`config.mk`:
```
export PLATFORM = asap7
export DESIGN_NAME = fifo_param_flat
export DESIGN_NICKNAME = d
export VERILOG_FILES = /design/src/rtl/fifo_param_pkg.sv /design/src/rtl/fifo_param_if.sv /design/src/rtl/fifo_param_mem.sv /design/src/rtl/fifo_param.sv /design/src/flat_wrapper.sv
export SDC_FILE = /design/constraint.sdc
export NUM_CORES = 1
export LEC_CHECK = 0
export BUFFER_PORTS_ARGS = -buffer_cell BUFx4_ASAP7_75t_R
export CORE_MARGIN = 1
export CORE_UTILIZATION = 50
export CORNER = TC
export DETAILED_ROUTE_END_ITERATION = 8
export PLACE_DENSITY_LB_ADDON = 0.2
export SETUP_SLACK_MARGIN = 5.0
export SYNTH_ARGS = -nofsm -noshare
export SYNTH_HDL_FRONTEND = slang
export SYNTH_SLANG_ARGS = --single-unit
export TNS_END_PERCENT = 20
```
`constraint.sdc`:
```
# times in ps, capacitances in fF
create_clock -name clk -period 355 [get_ports clk]
set_input_delay 17.75 -clock clk [delete_from_list [all_inputs] [get_ports clk]]
set_output_delay 17.75 -clock clk [all_outputs]
set_load 2 [all_outputs]
```
`src/rtl/fifo_param_pkg.sv`:
```
// Shared defaults, depth helper and operation encoding for the fifo_param family.
package fifo_param_pkg;

   localparam int FIFO_DEF_DATA_W = 8;
   localparam int FIFO_DEF_ADDR_W = 3;

   // Encoding is {write accepted, read accepted}
   typedef enum logic [1:0] {
      OP_IDLE  = 2'b00,
      OP_RD    = 2'b01,
      OP_WR    = 2'b10,
      OP_WR_RD = 2'b11
   } fifo_op_e;

   function automatic int fifo_depth(input int addr_w);
      return 1 << addr_w;
   endfunction

endpackage

```
`src/rtl/fifo_param_if.sv`:
```
// Producer/consumer bus of fifo_param: write/read requests, data and status flags.
interface fifo_param_if
   import fifo_param_pkg::*;
#(
   parameter int DATA_W = FIFO_DEF_DATA_W,
   parameter int ADDR_W = FIFO_DEF_ADDR_W
);

   logic [DATA_W-1:0] buf_in;
   logic              wr_en;
   logic              rd_en;
   logic              err_clr;
   logic [DATA_W-1:0] buf_out;
   logic              buf_empty;
   logic              buf_full;
   logic              almost_empty;
   logic              almost_full;
   logic [ADDR_W:0]   fifo_counter;
   logic              overflow;
   logic              underflow;

   modport master (
      output buf_in, wr_en, rd_en, err_clr,
      input  buf_out, buf_empty, buf_full, almost_empty, almost_full,
             fifo_counter, overflow, underflow
   );

   modport slave (
      input  buf_in, wr_en, rd_en, err_clr,
      output buf_out, buf_empty, buf_full, almost_empty, almost_full,
             fifo_counter, overflow, underflow
   );

endinterface

```
`src/rtl/fifo_param_mem.sv`:
```
// FIFO storage: DEPTH x DATA_W register array, one synchronous write port, one asynchronous read port.
module fifo_param_mem
   import fifo_param_pkg::*;
#(
   parameter int DATA_W = FIFO_DEF_DATA_W,
   parameter int ADDR_W = FIFO_DEF_ADDR_W
) (
   input  logic              clk,
   input  logic              we_i,
   input  logic [ADDR_W-1:0] waddr_i,
   input  logic [DATA_W-1:0] wdata_i,
   input  logic [ADDR_W-1:0] raddr_i,
   output logic [DATA_W-1:0] rdata_o
);

   localparam int DEPTH = fifo_depth(ADDR_W);

   // Contents are deliberately left unreset; occupancy tracking makes stale words invisible
   logic [DATA_W-1:0] mem_q [DEPTH];

   always_ff @(posedge clk) begin
      if (we_i) begin
         mem_q[waddr_i] <= wdata_i;
      end
   end

   assign rdata_o = mem_q[raddr_i];

endmodule

```
`src/rtl/fifo_param.sv`:
```
// Parametrised synchronous FIFO with almost-full/empty thresholds, sticky error flags
// and a selectable registered or first-word-fall-through read port.
module fifo_param
   import fifo_param_pkg::*;
#(
   parameter int DATA_W    = FIFO_DEF_DATA_W,
   parameter int ADDR_W    = FIFO_DEF_ADDR_W,
   parameter int AF_THRESH = 6,
   parameter int AE_THRESH = 2,
   parameter int FWFT      = 0
) (
   input logic         clk,
   input logic         rst,
   fifo_param_if.slave bus
);

   localparam int                DEPTH     = fifo_depth(ADDR_W);
   localparam int                CNT_W     = ADDR_W + 1;
   localparam logic [CNT_W-1:0]  CNT_DEPTH = CNT_W'(DEPTH);
   localparam logic [CNT_W-1:0]  CNT_AF    = CNT_W'(AF_THRESH);
   localparam logic [CNT_W-1:0]  CNT_AE    = CNT_W'(AE_THRESH);
   localparam logic [CNT_W-1:0]  CNT_ONE   = CNT_W'(1);
   localparam logic [ADDR_W-1:0] PTR_ONE   = ADDR_W'(1);

   logic [ADDR_W-1:0] wr_ptr_q, wr_ptr_d;
   logic [ADDR_W-1:0] rd_ptr_q, rd_ptr_d;
   logic [CNT_W-1:0]  count_q, count_d;
   logic              overflow_q, overflow_d;
   logic              underflow_q, underflow_d;

   logic              empty;
   logic              full;
   logic              rd_ok;
   logic              wr_ok;
   logic [DATA_W-1:0] rd_data;
   fifo_op_e          op;

   assign empty = (count_q == '0);
   assign full  = (count_q == CNT_DEPTH);
   // A read frees a slot in the same cycle, so a full FIFO still accepts a paired write
   assign rd_ok = bus.rd_en & ~empty;
   assign wr_ok = bus.wr_en & (~full | rd_ok);
   assign op    = fifo_op_e'({wr_ok, rd_ok});

   always_comb begin
      wr_ptr_d = wr_ptr_q;
      rd_ptr_d = rd_ptr_q;
      count_d  = count_q;
      case (op)
         OP_WR: begin
            wr_ptr_d = wr_ptr_q + PTR_ONE;
            count_d  = count_q + CNT_ONE;
         end
         OP_RD: begin
            rd_ptr_d = rd_ptr_q + PTR_ONE;
            count_d  = count_q - CNT_ONE;
         end
         OP_WR_RD: begin
            wr_ptr_d = wr_ptr_q + PTR_ONE;
            rd_ptr_d = rd_ptr_q + PTR_ONE;
         end
         default: begin
         end
      endcase
   end

   // Set events take priority over a clear in the same cycle
   always_comb begin
      overflow_d  = overflow_q;
      underflow_d = underflow_q;
      if (bus.err_clr) begin
         overflow_d  = 1'b0;
         underflow_d = 1'b0;
      end
      if (bus.wr_en & ~wr_ok) begin
         overflow_d = 1'b1;
      end
      if (bus.rd_en & ~rd_ok) begin
         underflow_d = 1'b1;
      end
   end

   always_ff @(posedge clk or posedge rst) begin
      if (rst) begin
         wr_ptr_q    <= '0;
         rd_ptr_q    <= '0;
         count_q     <= '0;
         overflow_q  <= 1'b0;
         underflow_q <= 1'b0;
      end else begin
         wr_ptr_q    <= wr_ptr_d;
         rd_ptr_q    <= rd_ptr_d;
         count_q     <= count_d;
         overflow_q  <= overflow_d;
         underflow_q <= underflow_d;
      end
   end

   fifo_param_mem #(
      .DATA_W (DATA_W),
      .ADDR_W (ADDR_W)
   ) u_mem (
      .clk     (clk),
      .we_i    (wr_ok),
      .waddr_i (wr_ptr_q),
      .wdata_i (bus.buf_in),
      .raddr_i (rd_ptr_q),
      .rdata_o (rd_data)
   );

   generate
      if (FWFT != 0) begin : g_fwft
         // Head word is shown directly; forced to zero while nothing valid is stored
         assign bus.buf_out = empty ? '0 : rd_data;
      end else begin : g_reg
         logic [DATA_W-1:0] buf_out_q;
         always_ff @(posedge clk or posedge rst) begin
            if (rst) begin
               buf_out_q <= '0;
            end else if (rd_ok) begin
               buf_out_q <= rd_data;
            end
         end
         assign bus.buf_out = buf_out_q;
      end
   endgenerate

   assign bus.buf_empty    = empty;
   assign bus.buf_full     = full;
   assign bus.almost_empty = (count_q <= CNT_AE);
   assign bus.almost_full  = (count_q >= CNT_AF);
   assign bus.fifo_counter = count_q;
   assign bus.overflow     = overflow_q;
   assign bus.underflow    = underflow_q;

endmodule

```
`src/flat_wrapper.sv`:
```
// flat-port wrapper written by rule: the top's interface ports become plain ports
module fifo_param_flat import fifo_param_pkg::*;
#(
   parameter int DATA_W    = FIFO_DEF_DATA_W,
   parameter int ADDR_W    = FIFO_DEF_ADDR_W,
   parameter int AF_THRESH = 6,
   parameter int AE_THRESH = 2,
   parameter int FWFT      = 0
)
  (clk, rst, bus_buf_in, bus_wr_en, bus_rd_en, bus_err_clr, bus_buf_out, bus_buf_empty, bus_buf_full, bus_almost_empty, bus_almost_full, bus_fifo_counter, bus_overflow, bus_underflow);
  fifo_param_if #(.DATA_W(DATA_W), .ADDR_W(ADDR_W)) bus_i ();
  input logic clk;
  input logic rst;
  input wire logic [$bits(bus_i.buf_in)-1:0] bus_buf_in;
  input wire logic [$bits(bus_i.wr_en)-1:0] bus_wr_en;
  input wire logic [$bits(bus_i.rd_en)-1:0] bus_rd_en;
  input wire logic [$bits(bus_i.err_clr)-1:0] bus_err_clr;
  output wire logic [$bits(bus_i.buf_out)-1:0] bus_buf_out;
  output wire logic [$bits(bus_i.buf_empty)-1:0] bus_buf_empty;
  output wire logic [$bits(bus_i.buf_full)-1:0] bus_buf_full;
  output wire logic [$bits(bus_i.almost_empty)-1:0] bus_almost_empty;
  output wire logic [$bits(bus_i.almost_full)-1:0] bus_almost_full;
  output wire logic [$bits(bus_i.fifo_counter)-1:0] bus_fifo_counter;
  output wire logic [$bits(bus_i.overflow)-1:0] bus_overflow;
  output wire logic [$bits(bus_i.underflow)-1:0] bus_underflow;
  assign bus_i.buf_in = bus_buf_in;
  assign bus_i.wr_en = bus_wr_en;
  assign bus_i.rd_en = bus_rd_en;
  assign bus_i.err_clr = bus_err_clr;
  assign bus_buf_out = bus_i.buf_out;
  assign bus_buf_empty = bus_i.buf_empty;
  assign bus_buf_full = bus_i.buf_full;
  assign bus_almost_empty = bus_i.almost_empty;
  assign bus_almost_full = bus_i.almost_full;
  assign bus_fifo_counter = bus_i.fifo_counter;
  assign bus_overflow = bus_i.overflow;
  assign bus_underflow = bus_i.underflow;
  fifo_param #(.DATA_W(DATA_W), .ADDR_W(ADDR_W), .AF_THRESH(AF_THRESH), .AE_THRESH(AE_THRESH), .FWFT(FWFT)) u_core (.clk(clk), .rst(rst), .bus(bus_i));
endmodule
```
# Yosys cells after proc, flatten, opt, wreduce, memory -nomap -nowiden
# Memories as Yosys holds them, arrays and structs flattened. A register that Yosys moved wholly into a read port is not among the register bits.
# Index checks and enable logic that the tools add are counted.
# classes
reduce_logical,6
bitwise,9
addsub,4
order_cmp,2
eq_ne,4
mux,6
# op_table
op,count
$pmux 4 s2,1
$add 3x1->3 const B,2
$reduce_bool 2->1,3
$mux 1,5
$add 4x1->4 const B,1
$and 1x1->1,4
$eq 2x2->1 const B,2
$eq 4x4->1 const B,1
$ge 4x3->1 const B,1
$le 4x2->1 const B,1
$logic_not 4->1,1
$not 1->1,4
$reduce_or 2->1,2
$sub 4x1->4 const B,1
$eq 2x1->1 const B,1
$or 1x1->1,1
# totals
out_inout_bits,18
register_bits,12
ram_bits,64
memories,1
# mem_list
memory,depth,width,rd,rd_clocked_by_memory_dff,wr,line_no,text
u_core.u_mem.mem_q,8,8,1,1,1,fifo_param_mem.sv:19,logic [DATA_W-1:0] mem_q [DEPTH];

# Longest topological paths before layout
# Gate-level depths: netlist of run 1.
# depth
depth_word,8
ltp_mapped,10
depth_no_buf,8

# By module
# From an unflattened synthesis of run 1, not the netlist that was laid out.
# unflattened
hier_cells,450
hier_area_um2,60.070
# modules_own_cells
module,instances,cells_per_inst,area_per_inst_um2
fifo_param_mem,1,337,43.769
fifo_param,1,113,16.300

# Worst setup path after synthesis of run 1
# No wires, ideal clock.
# synth_timing
path_type,register -> register
start,register u_core.count_q[2] (netlist: u_core.bus.fifo_counter[2])
end,register u_core.count_q[2] (netlist: u_core.bus.fifo_counter[2])
setup_ps,21.2
slack_ps,43.9
required_ps,333.8
t_arrival_ps,289.8
period_less_slack_ps,311.1
stages_incl_launch_ff,10
cell_sequence,DFFASRHQNx1 BUFx6f AND4x1 BUFx6f OR3x1 INVx1 FAx1 OR4x1 NAND2x1 AO221x1
# synth_via
elab_chain_len,7
# synth_rtl
item,line_no,text
from (decl),fifo_param.sv:27,"logic [CNT_W-1:0] count_q, count_d;"
from (signal assigned),fifo_param.sv:93,count_q <= count_d;
$logic_not 4->1 *,fifo_param.sv:38,assign empty = (count_q == '0);
via bus_buf_empty,flat_wrapper.sv:19,output wire logic [$bits(bus_i.buf_empty)-1:0] bus_buf_empty;
$not 1->1 *,fifo_param.sv:41,assign rd_ok = bus.rd_en & ~empty;
$and 1x1->1 *,fifo_param.sv:41,
$or 1x1->1,fifo_param.sv:42,assign wr_ok = bus.wr_en & (~full | rd_ok);
$and 1x1->1,fifo_param.sv:42,
$eq 2x1->1 or $eq 2x2->1 (tied branches),fifo_param.sv:49,case (op)
$pmux 4 s2 or $reduce_bool 2->1 (tied branches),-,
# Mark *: on every way through the listed nets, which the timed path passes. The rest lies on a longest branch.
# A chain may end at the register's enable or synchronous reset.

# Worst setup path after layout of run 1
# layout_timing
start,register u_core.count_q[3] (netlist: u_core.bus.fifo_counter[3])
end,register u_core.count_q[2] (netlist: u_core.bus.fifo_counter[2])
# layout_via
elab_chain_len,7
# layout_rtl
item,line_no
$logic_not 4->1,fifo_param.sv:38
$not 1->1,fifo_param.sv:41
$and 1x1->1,fifo_param.sv:41
$or 1x1->1,fifo_param.sv:42
$and 1x1->1,fifo_param.sv:42
$eq 2x1->1 or $eq 2x2->1 (tied branches),fifo_param.sv:49
$pmux 4 s2 or $reduce_bool 2->1 (tied branches),-
# Several ways; a longest one is shown, not always the timed one.

==> impl_results.md, run 1 <==
* Fillcell total at 671
* Worst Path Arrival at 365 ps
* Register area at 26.24 µm²
* Ant. Diodes at 0
* Worst-margin pin slew at 169.8 ps
* CTS HTree Levels at 3
* Dpl cell area at 65.48 µm²
* Setup crit end kind: flop
* Avg Inst Size Synth at 0.1296 µm²
* Vias in the first global route at 3703
* Final worst slack at 50.56 ps
* Hpwl dp at 823 µm
* Cells after synthesis at 477
* Mapped cell area at 61.81 µm²
* Fin. max-slew vios at 0
* Wire per inst at 1.909 µm
* Die Ht at 13.12 µm
* Clock Latency Late Sink at 65 ps
* CTS buffer count at 9
* IO Pins at 31
* Synth-to-layout area growth at 10.57%
* Min-Delay Path Class: input pin to flop
* DR iter-0 viols at 132
* Antenna viol nets, final at 0
* DIE AREA at 172.1 µm²
* WL final at 1170 µm
* Distinct cells, synth at 38
* Startpoint Class: flop
* Port Buf Inserts at 30
* Drc violations at 0
* Slowest Stage Delay on Critical Path at 63 ps
* Hold Slack at 4.904 ps
* Total GRT Usage at 0.08361
* DRT Pass-1 Iters at 4
* Non-Filler Instances at 613
* CP Data Required Time at 415 ps
* CTS resizes at 0
* Finish-stage setup viols at 0
* Synth Register Bits at 84
* Num Clock Sinks at 84
* Final Instance Area at 68.34 µm²
* GPL Wtd Cong at 0.5351
* Clk Tree Root Cell: BUFx4
* Largest net degree at the start of global routing at 68
* Top-count cell post-synth: AO21x1
* Outcome: complete, no violations
* Pwr/cell area at 21670 nW/µm²
* Total number of vias at 4134
* First-pass GRT wire length at 1866 µm
* Synth Warn # at 1
* CTS max path bufs at 2
* Total gr overflow at 0
* Synth async-reset ratio at 0.2381
* DP Worst Slack at 54.25 ps
* Synth cell count leaders: AO21x1 (77), INVx1 (73), DFFHQNx1 (64)
* Synth area leaders: DFFHQNx1 (30%), DFFASRHQNx1 (12%), AO21x1 (11%)
* Post-cts hold buffer count at 14
* Core ar. at 119.6 µm²
* Max-Slew Margin vs Limit at 0.4694
* Nets at 542
* Max cap viols at 0
* Inst Count DP at 583
* Worst IR Drop VDD at 14050 µV
* Synth top area share at 0.3020
* Die W at 13.12 µm
* Leakage at 52.22 nW
* Minimum clock period at 304.4 ps
* Clk pin slew, worst setup/hold paths at 28 ps
* CTS tree: built
* Predominant post-synthesis flop cell: DFFHQNx1
* Worst path cell trace: AND4x1 -> OR3x1 -> INVx1 -> FAx1 -> INVx1 -> OR4x1 -> AND4x1 -> AO221x1
* Synth area leader: DFFHQNx1
* Initial Util at 0.5170
* Hold violation count in the final report at 0
* Worst-path fanout max at 5
* Multi-input logic area at 29.13 µm²
* RSZ-0062 raised after global routing: false
* Final period utilization at 0.8576
* Fmax at 3285 MHz
* Layout cell share with drive strength beyond 1 at 0.2402
* Post-CTS setup buffers at 0
* Setup TNS Final at 0 ps
* Clock Skew at 4.577 ps
* Cell Rows at 40
* WS Path Type: flop to flop
* Post-DR vias/cell at 6.744
* Slowest-stage cell, CP: DFFASRHQNx1
* Sequential share of the synthesized area at 0.4246
## critical path: cells and delay by family (launching register included)
kind	cells	cell delay, ps
flip-flops	1	63
AND/OR/NAND/NOR	4	137
buffers and inverters	2	31
adder cells (fa/ha/maj)	1	39
AO/OA/AOI/OAI	1	29
## kinds of logic after synthesis
logic type,synth area share
other,0.0007077
adder cells (fa/ha/maj),0.003303
buffers and inverters,0.1033
XOR/XNOR,0.01321
flip-flops,0.4246
AO/OA/AOI/OAI,0.2453
AND/OR/NAND/NOR,0.2095
## report_power, final
group	switching (mW)	leakage [nW]	total, mW	internal (mW)
Combinational	0.353	31.8	0.698	0.345
Clock	0.101	2.29	0.183	0.0823
Sequential	0.0876	18.1	0.600	0.512
## per-stage QoR
step | total power, mW | util
global placement | 1.301 | 0.5477
finish | 1.481 | 0.5716
global route | 1.536 | 0.5716
floorplan | 1.222 | -
detailed placement | 1.308 | 0.5477
CTS | 1.485 | 0.5716
## flip-flops by register name, indices dropped and copies added, names as in the netlist
signal / count
u_core.bus.overflow: 1
u_core.rd_ptr_q: 3
u_core.wr_ptr_q: 3
u_core.bus.buf_out: 8
u_core.bus.underflow: 1
u_core.bus.fifo_counter: 4
u_core.u_mem.mem_q: 64
## cells in the final DEF (no fill, tap or decap), types with 2 or more instances in the layout
| cell type | netlist | final |
|---|---|---|
| AO21x2 | 2 | 2 |
| AND3x1 | 46 | 46 |
| AO22x1 | 7 | 7 |
| AND2x2 | 7 | 7 |
| BUFx8 | 0 | 2 |
| AND4x1 | 4 | 4 |
| NOR2x1 | 28 | 28 |
| BUFx4 | 0 | 39 |
| INVx1 | 73 | 73 |
| DFFHQNx1 | 64 | 64 |
| XNOR2x2 | 4 | 4 |
| OAI21x1 | 5 | 5 |
| INVx3 | 0 | 2 |
| OR2x6 | 2 | 2 |
| DFFASRHQNx1 | 20 | 20 |
| TIEHIx1 | 1 | 20 |
| OR3x1 | 11 | 11 |
| NAND2x2 | 2 | 2 |
| OR4x1 | 4 | 4 |
| BUFx3 | 1 | 5 |
| OA211x2 | 13 | 13 |
| NAND2x1 | 32 | 32 |
| AO21x1 | 77 | 77 |
| OA31x2 | 8 | 8 |
| BUFx2 | 17 | 14 |
| AOI21x1 | 7 | 7 |
| OA21x2 | 19 | 19 |
| AO32x1 | 2 | 2 |
## layout make-up
cell class / count / share of cell area
Clock inverter: 4 / 0.005334
Tap cell: 80 / 0.03414
Timing Repair Buffer: 50 / 0.06827
Multi-Input combinational cell: 289 / 0.4263
Inverter: 74 / 0.04758
Clock buffer: 12 / 0.02155
Sequential cell: 84 / 0.3840
Tie cell: 20 / 0.01280
## routing by layer
layer	wire length [µm]	vias to the layer above	GRT usage	share of wire
M5	23	0	0.02446	0.020
M1	-	1663	-	-
M6	0	0	0	0
M7	0	-	0	0
M4	79	21	0.01672	0.068
M2	520	2261	0.2116	0.44
M3	545	189	0.1569	0.47
## final timing paths
path	cells after the start	from	slack [ps]	end
worst min-delay path	3	bus_buf_in[1]	5	u_core.u_mem.mem_q[0][1]$_DFFE_PP_
max in group asynchronous	3	rst	307	u_core.wr_ptr_q[1]$_DFFE_PP0P_
worst min register to register	2	u_core.u_mem.mem_q[1][5]$_DFFE_PP_	65	u_core.u_mem.mem_q[1][5]$_DFFE_PP_
worst max-delay path	8	u_core.bus.fifo_counter[3]$_DFFE_PP0P_	51	u_core.bus.fifo_counter[2]$_DFFE_PP0P_
worst max register to register	8	u_core.bus.fifo_counter[3]$_DFFE_PP0P_	51	u_core.bus.fifo_counter[2]$_DFFE_PP0P_
min in group asynchronous	3	rst	13	u_core.bus.buf_out[0]$_DFFE_PP0P_
Power figures use the tool's default switching activity.
==> inputs of run 2 (changes only) <==
--- a/config.mk
+++ b/config.mk
@@ -7,7 +7,7 @@
 export LEC_CHECK = 0
 export BUFFER_PORTS_ARGS = -buffer_cell BUFx4_ASAP7_75t_R
 export CORE_MARGIN = 1
-export CORE_UTILIZATION = 50
+export CORE_UTILIZATION = 61
 export CORNER = TC
 export DETAILED_ROUTE_END_ITERATION = 8
 export PLACE_DENSITY_LB_ADDON = 0.2
==> impl_results.md, run 2 (same netlist as run 1, synthesis figures left out) <==
* Reg2Reg Depth at 8
* GPL Wtd Cong at 0.5818
* Vias in the first global route at 3960
* CTS buffer count at 9
* Layout cell share with drive strength beyond 1 at 0.2541
* Max cap viols at 0
* Biggest register: u_core.u_mem.mem_q
* Max reg flops at 64
* Worst Path Arrival at 374 ps
* Drc violations at 0
* Die W at 12.07 µm
* Fmax at 3220 MHz
* IO Pins at 31
* Wire per inst at 1.954 µm
* Clock Power Share at 0.135
* Clock Skew at 6.975 ps
* First-pass GRT wire length at 1969 µm
* WL M4 at 127 µm
* Fin. max-slew vios at 0
* Clock Latency Late Sink at 68 ps
* Fin util at 0.7117
* Hold violation count in the final report at 0
* DP Worst Slack at 50.69 ps
* Hpwl dp at 821.2 µm
* Total gr overflow at 0
* Ant. Diodes at 0
* Seq pwr share at 0.397
* FF-to-FF End: u_core.bus.fifo_counter[2]$_DFFE_PP0P_
* Port Buf Inserts at 30
* Dpl cell area at 65.25 µm²
* DIE AREA at 145.6 µm²
* Worst R2R Setup Slack at 44 ps
* Setup TNS Final at 0 ps
* Worst IR Drop VDD at 12770 µV
* Initial Util at 0.6365
* Crit path from: u_core.bus.fifo_counter[1]$_DFFE_PP0P_
* CP Capture Point: u_core.bus.fifo_counter[2]$_DFFE_PP0P_
* Nets at 552
* Power share of the combinational group at 0.468
* Total number of vias at 4366
* Clk pin slew, worst setup/hold paths at 41 ps
* Max-Slew Margin vs Limit at 0.4170
* Commonest non-fill, non-tap cell in the layout: AO21x1
* Sw Share at 0.3599
* Final worst slack at 44.48 ps
* Setup crit end kind: flop
* Post-CTS setup buffers at 0
* WL final at 1202 µm
* CP Data Required Time at 419 ps
* RSZ-0062 raised after global routing: false
* Die Ht at 12.07 µm
* Inst Count DP at 575
* Sw Pwr at 0.5421 mW
* Cell Rows at 36
* Largest net degree at the start of global routing at 68
* DR iter-0 viols at 129
* Worst-margin pin slew at 186.6 ps
* Antenna viol nets, final at 0
* Synth-to-layout area growth at 11.82%
* Finish-stage setup viols at 0
* WS Path Type: flop to flop
* Final Instance Area at 69.11 µm²
* DRT Pass-1 Iters at 4
* Core ar. at 97.10 µm²
* Num Clock Sinks at 84
* Worst-path fanout max at 5
* Commonest non-fill, non-tap cells in the layout: AO21x1 (77), INVx1 (73), DFFHQNx1 (64), AND3x1 (46), BUFx2 (34)
* Pwr/cell area at 21800 nW/µm²
* Min-Delay Path Class: input pin to flop
* Leakage at 53.38 nW
* Final period utilization at 0.8747
* Outcome: complete, no violations
* Int Pwr at 0.9643 mW
* Non-Filler Instances at 615
* Clk Tree Root Cell: BUFx2
* Total GRT Usage at 0.1049
* M2 WL at 450 µm
* CTS HTree Levels at 3
* Minimum clock period at 310.5 ps
* Startpoint Class: flop
* Post-DR vias/cell at 7.099
* CTS max path bufs at 2
* R2R Path Start: u_core.bus.fifo_counter[1]$_DFFE_PP0P_
* CTS tree: built
* WL M3 at 603 µm
## run 2: cell types whose count changed in the layout (fill, tap and decap cells not counted)
| cell | previous run | this run |
|---|---|---|
| BUFx2 | 14 | 34 |
| BUFx4 | 39 | 30 |
| BUFx24 | 0 | 2 |
| BUFx4f | 0 | 2 |
| BUFx8 | 2 | 0 |
| INVx3 | 2 | 1 |
| INVx5 | 1 | 0 |
| INVx6 | 1 | 0 |
## run 2: final cells by class
class,instances,area (µm²)
Multi-Input combinational cell,289,29.13
Fill cell,497,27.99
Sequential cell,84,26.24
Timing Repair Buffer,60,5.395
Inverter,74,3.251
Tap cell,72,2.100
Clock buffer,15,2.041
Tie cell,20,0.8748
Clock inverter,1,0.07290
## run 2: how the worst min path moves through the flow
stage | start | endpoint | slack [ps] | cells after the start
global route | bus_rd_en | u_core.bus.fifo_counter[0]$_DFFE_PP0P_ | 0.4 | 4
global placement | bus_err_clr | u_core.bus.overflow$_DFFE_PP0P_ | 53 | 3
CTS | bus_buf_in[3] | u_core.u_mem.mem_q[7][3]$_DFFE_PP_ | 0.4 | 3
finish | bus_rd_en | u_core.bus.fifo_counter[0]$_DFFE_PP0P_ | 5 | 4
floorplan | bus_buf_in[0] | u_core.u_mem.mem_q[7][0]$_DFFE_PP_ | 26 | 1
detailed placement | bus_err_clr | u_core.bus.overflow$_DFFE_PP0P_ | 54 | 3
## run 2: per-stage QoR
step / hold slack, ps / power (mW)
global placement: 53.02 / 1.297
floorplan: 25.95 / 1.222
global route: 0.4359 / 1.558
CTS: 0.3846 / 1.505
detailed placement: 53.56 / 1.307
finish: 5.499 / 1.506
## run 2: routing by layer
metal,vias up,part of all wire,GRT usage
M1,1683,-,-
M5,0,0.017,0.02385
M4,26,0.11,0.02742
M6,0,0,0
M2,2364,0.37,0.2426
M3,293,0.50,0.2164
M7,-,0,0
## run 2: power by group through the flow
stage / Combinational [mW] / Sequential (mW) / Clock, mW
finish: 0.705 / 0.598 / 0.204
global route: 0.739 / 0.607 / 0.212
CTS: 0.702 / 0.598 / 0.204
detailed placement: 0.694 / 0.612 / 0
global placement: 0.687 / 0.610 / 0
floorplan: 0.626 / 0.596 / 0
## run 2: worst max-delay path, cell delays in order (launching register included)
cell and delay, ps:
DFFASRHQNx1 66, AND4x1 50, OR3x1 33, INVx1 16, FAx1 39, INVx1 15, OR4x1 40, AND4x1 19
AO221x1 30
## run 2: timing repair
item | CTS | global route
endpoints found under the hold margin | 80 | 1
gates resized for setup | 0 | 0
hold buffers | 23 | 1
==> inputs of run 3 (changes only) <==
--- a/config.mk
+++ b/config.mk
@@ -9,6 +9,7 @@
 export CORE_MARGIN = 1
 export CORE_UTILIZATION = 61
 export CORNER = TC
+export CTS_BUF_LIST = BUFx4_ASAP7_75t_R BUFx8_ASAP7_75t_R BUFx16f_ASAP7_75t_R
 export DETAILED_ROUTE_END_ITERATION = 8
 export PLACE_DENSITY_LB_ADDON = 0.2
 export SETUP_SLACK_MARGIN = 5.0
==> impl_results.md, run 3 (same netlist as run 1, synthesis figures left out) <==
* Max cap viols at 0
* Clock Skew at 3.838 ps
* First-pass GRT wire length at 1907 µm
* Port Buf Inserts at 30
* Minimum clock period at 309.1 ps
* Worst Path Arrival at 368 ps
* Die Ht at 12.07 µm
* Outcome: complete, no violations
* Setup crit end kind: flop
* Die W at 12.07 µm
* Cell Rows at 36
* DRT Pass-1 Iters at 4
* CTS buffer count at 9
* Total number of vias at 4190
* Pwr/cell area at 22030 nW/µm²
* Antenna viol nets, final at 0
* WS Path Type: flop to flop
* Hpwl dp at 821.2 µm
* Setup TNS Final at 0 ps
* Ant. Diodes at 0
* Largest net degree at the start of global routing at 68
* Fillcell total at 499
* Max-Slew Margin vs Limit at 0.4335
* Post-DR vias/cell at 6.937
* Post-layout power at 1.505 mW
* Hold violation count in the final report at 0
* Commonest non-fill, non-tap cells in the layout: AO21x1 (77), INVx1 (73), DFFHQNx1 (64), AND3x1 (46), BUFx4 (40)
* CTS tree: built
* Total GRT Usage at 0.1008
* Post-CTS setup buffers at 0
* RSZ-0062 raised after global routing: false
* Startpoint Class: flop
* Worst IR Drop VDD at 12800 µV
* CTS max path bufs at 2
* Leakage at 52.68 nW
* Hold Slack at 3.648 ps
* CTS resizes at 0
* Register area at 26.24 µm²
* Num Clock Sinks at 84
* WL final at 1145 µm
* CTS HTree Levels at 3
* Clk Tree Root Cell: BUFx4
* Min-Delay Path Class: input pin to flop
* Wire per inst at 1.896 µm
* Worst-margin pin slew at 181.3 ps
* DR iter-0 viols at 106
* Finish-stage setup viols at 0
* IO Pins at 31
* GPL Wtd Cong at 0.5818
* Synth-to-layout area growth at 10.57%
* Max reg flops at 64
* Initial Util at 0.6365
* Post-cts hold buffer count at 13
* Nets at 541
* Worst-path fanout max at 5
* Fmax at 3235 MHz
* Fin. max-slew vios at 0
* Total gr overflow at 0
* Drc violations at 0
* Layout cell share with drive strength beyond 1 at 0.2387
* Commonest non-fill, non-tap cell in the layout: AO21x1
* Multi-input logic area at 29.13 µm²
* Vias in the first global route at 3894
* Clk pin slew, worst setup/hold paths at 25 ps
* CP Data Required Time at 414 ps
* Core ar. at 97.10 µm²
* Biggest register: u_core.u_mem.mem_q
* Final period utilization at 0.8708
* DIE AREA at 145.6 µm²
* Clock Latency Late Sink at 64 ps
run 3: changes by cell type in the layout (fill, tap and decap cells not counted), sizes merged:
| cell | delta |
|---|---|
| BUF | -12 |
| INV | +1 |
run 3: metal layers:
metal  GRT usage  wire length (µm)  vias up
M7             0                 0        -
M6             0                 0        0
M5       0.02413                20        0
M4       0.02552               121       28
M3        0.1996               551      262
M2        0.2432               452     2239
M1             -                 -     1661
run 3: per-stage QoR:
step           cells    util  setup WS, ps  instance area (µm²)
2_1_floorplan    496       -         43.92                62.64
3_3_place_gp     575  0.6719         61.75                65.25
3_5_place_dp     575  0.6719         50.69                65.25
4_1_cts          604  0.7038         48.14                68.34
5_1_grt          604  0.7038         38.43                68.34
6_report         604  0.7038         45.86                68.34
run 3: final cells by class:
type / instances / share of cell area
tie cells: 20 / 0.01280
clock inverters: 2 / 0.001920
clock buffers: 14 / 0.02944
well taps: 72 / 0.03072
flip-flops and latches: 84 / 0.3840
repair buffers: 49 / 0.06721
inverters: 74 / 0.04758
multi-input cells: 289 / 0.4263
run 3: final timing paths:
path                       slack (ps)  cells past startpoint                                     end                                   start
setup reg to reg                   46                      8  u_core.bus.fifo_counter[2]$_DFFE_PP0P_  u_core.bus.fifo_counter[1]$_DFFE_PP0P_
min in group asynchronous          16                      3       u_core.bus.buf_out[1]$_DFFE_PP0P_                                     rst
hold / removal                      4                      3  u_core.bus.fifo_counter[0]$_DFFE_PP0P_                               bus_wr_en
setup / recovery                   46                      8  u_core.bus.fifo_counter[2]$_DFFE_PP0P_  u_core.bus.fifo_counter[1]$_DFFE_PP0P_
hold reg to reg                    65                      2      u_core.u_mem.mem_q[2][5]$_DFFE_PP_      u_core.u_mem.mem_q[2][5]$_DFFE_PP_
max in group asynchronous         304                      3  u_core.bus.fifo_counter[3]$_DFFE_PP0P_                                     rst
run 3: where the power goes:
group | switching (mW) | internal (mW) | total (mW)
registers | 0.0866 | 0.512 | 0.599
clock network | 0.0964 | 0.109 | 0.205
logic | 0.356 | 0.345 | 0.701
run 3: worst max-delay path, stage by stage (launching register included):
cell and delay [ps]:
DFFASRHQNx1 62, AND4x1 50, OR3x1 33, INVx1 16, FAx1 39, INVx1 15
OR4x1 40, AND4x1 19, AO221x1 30
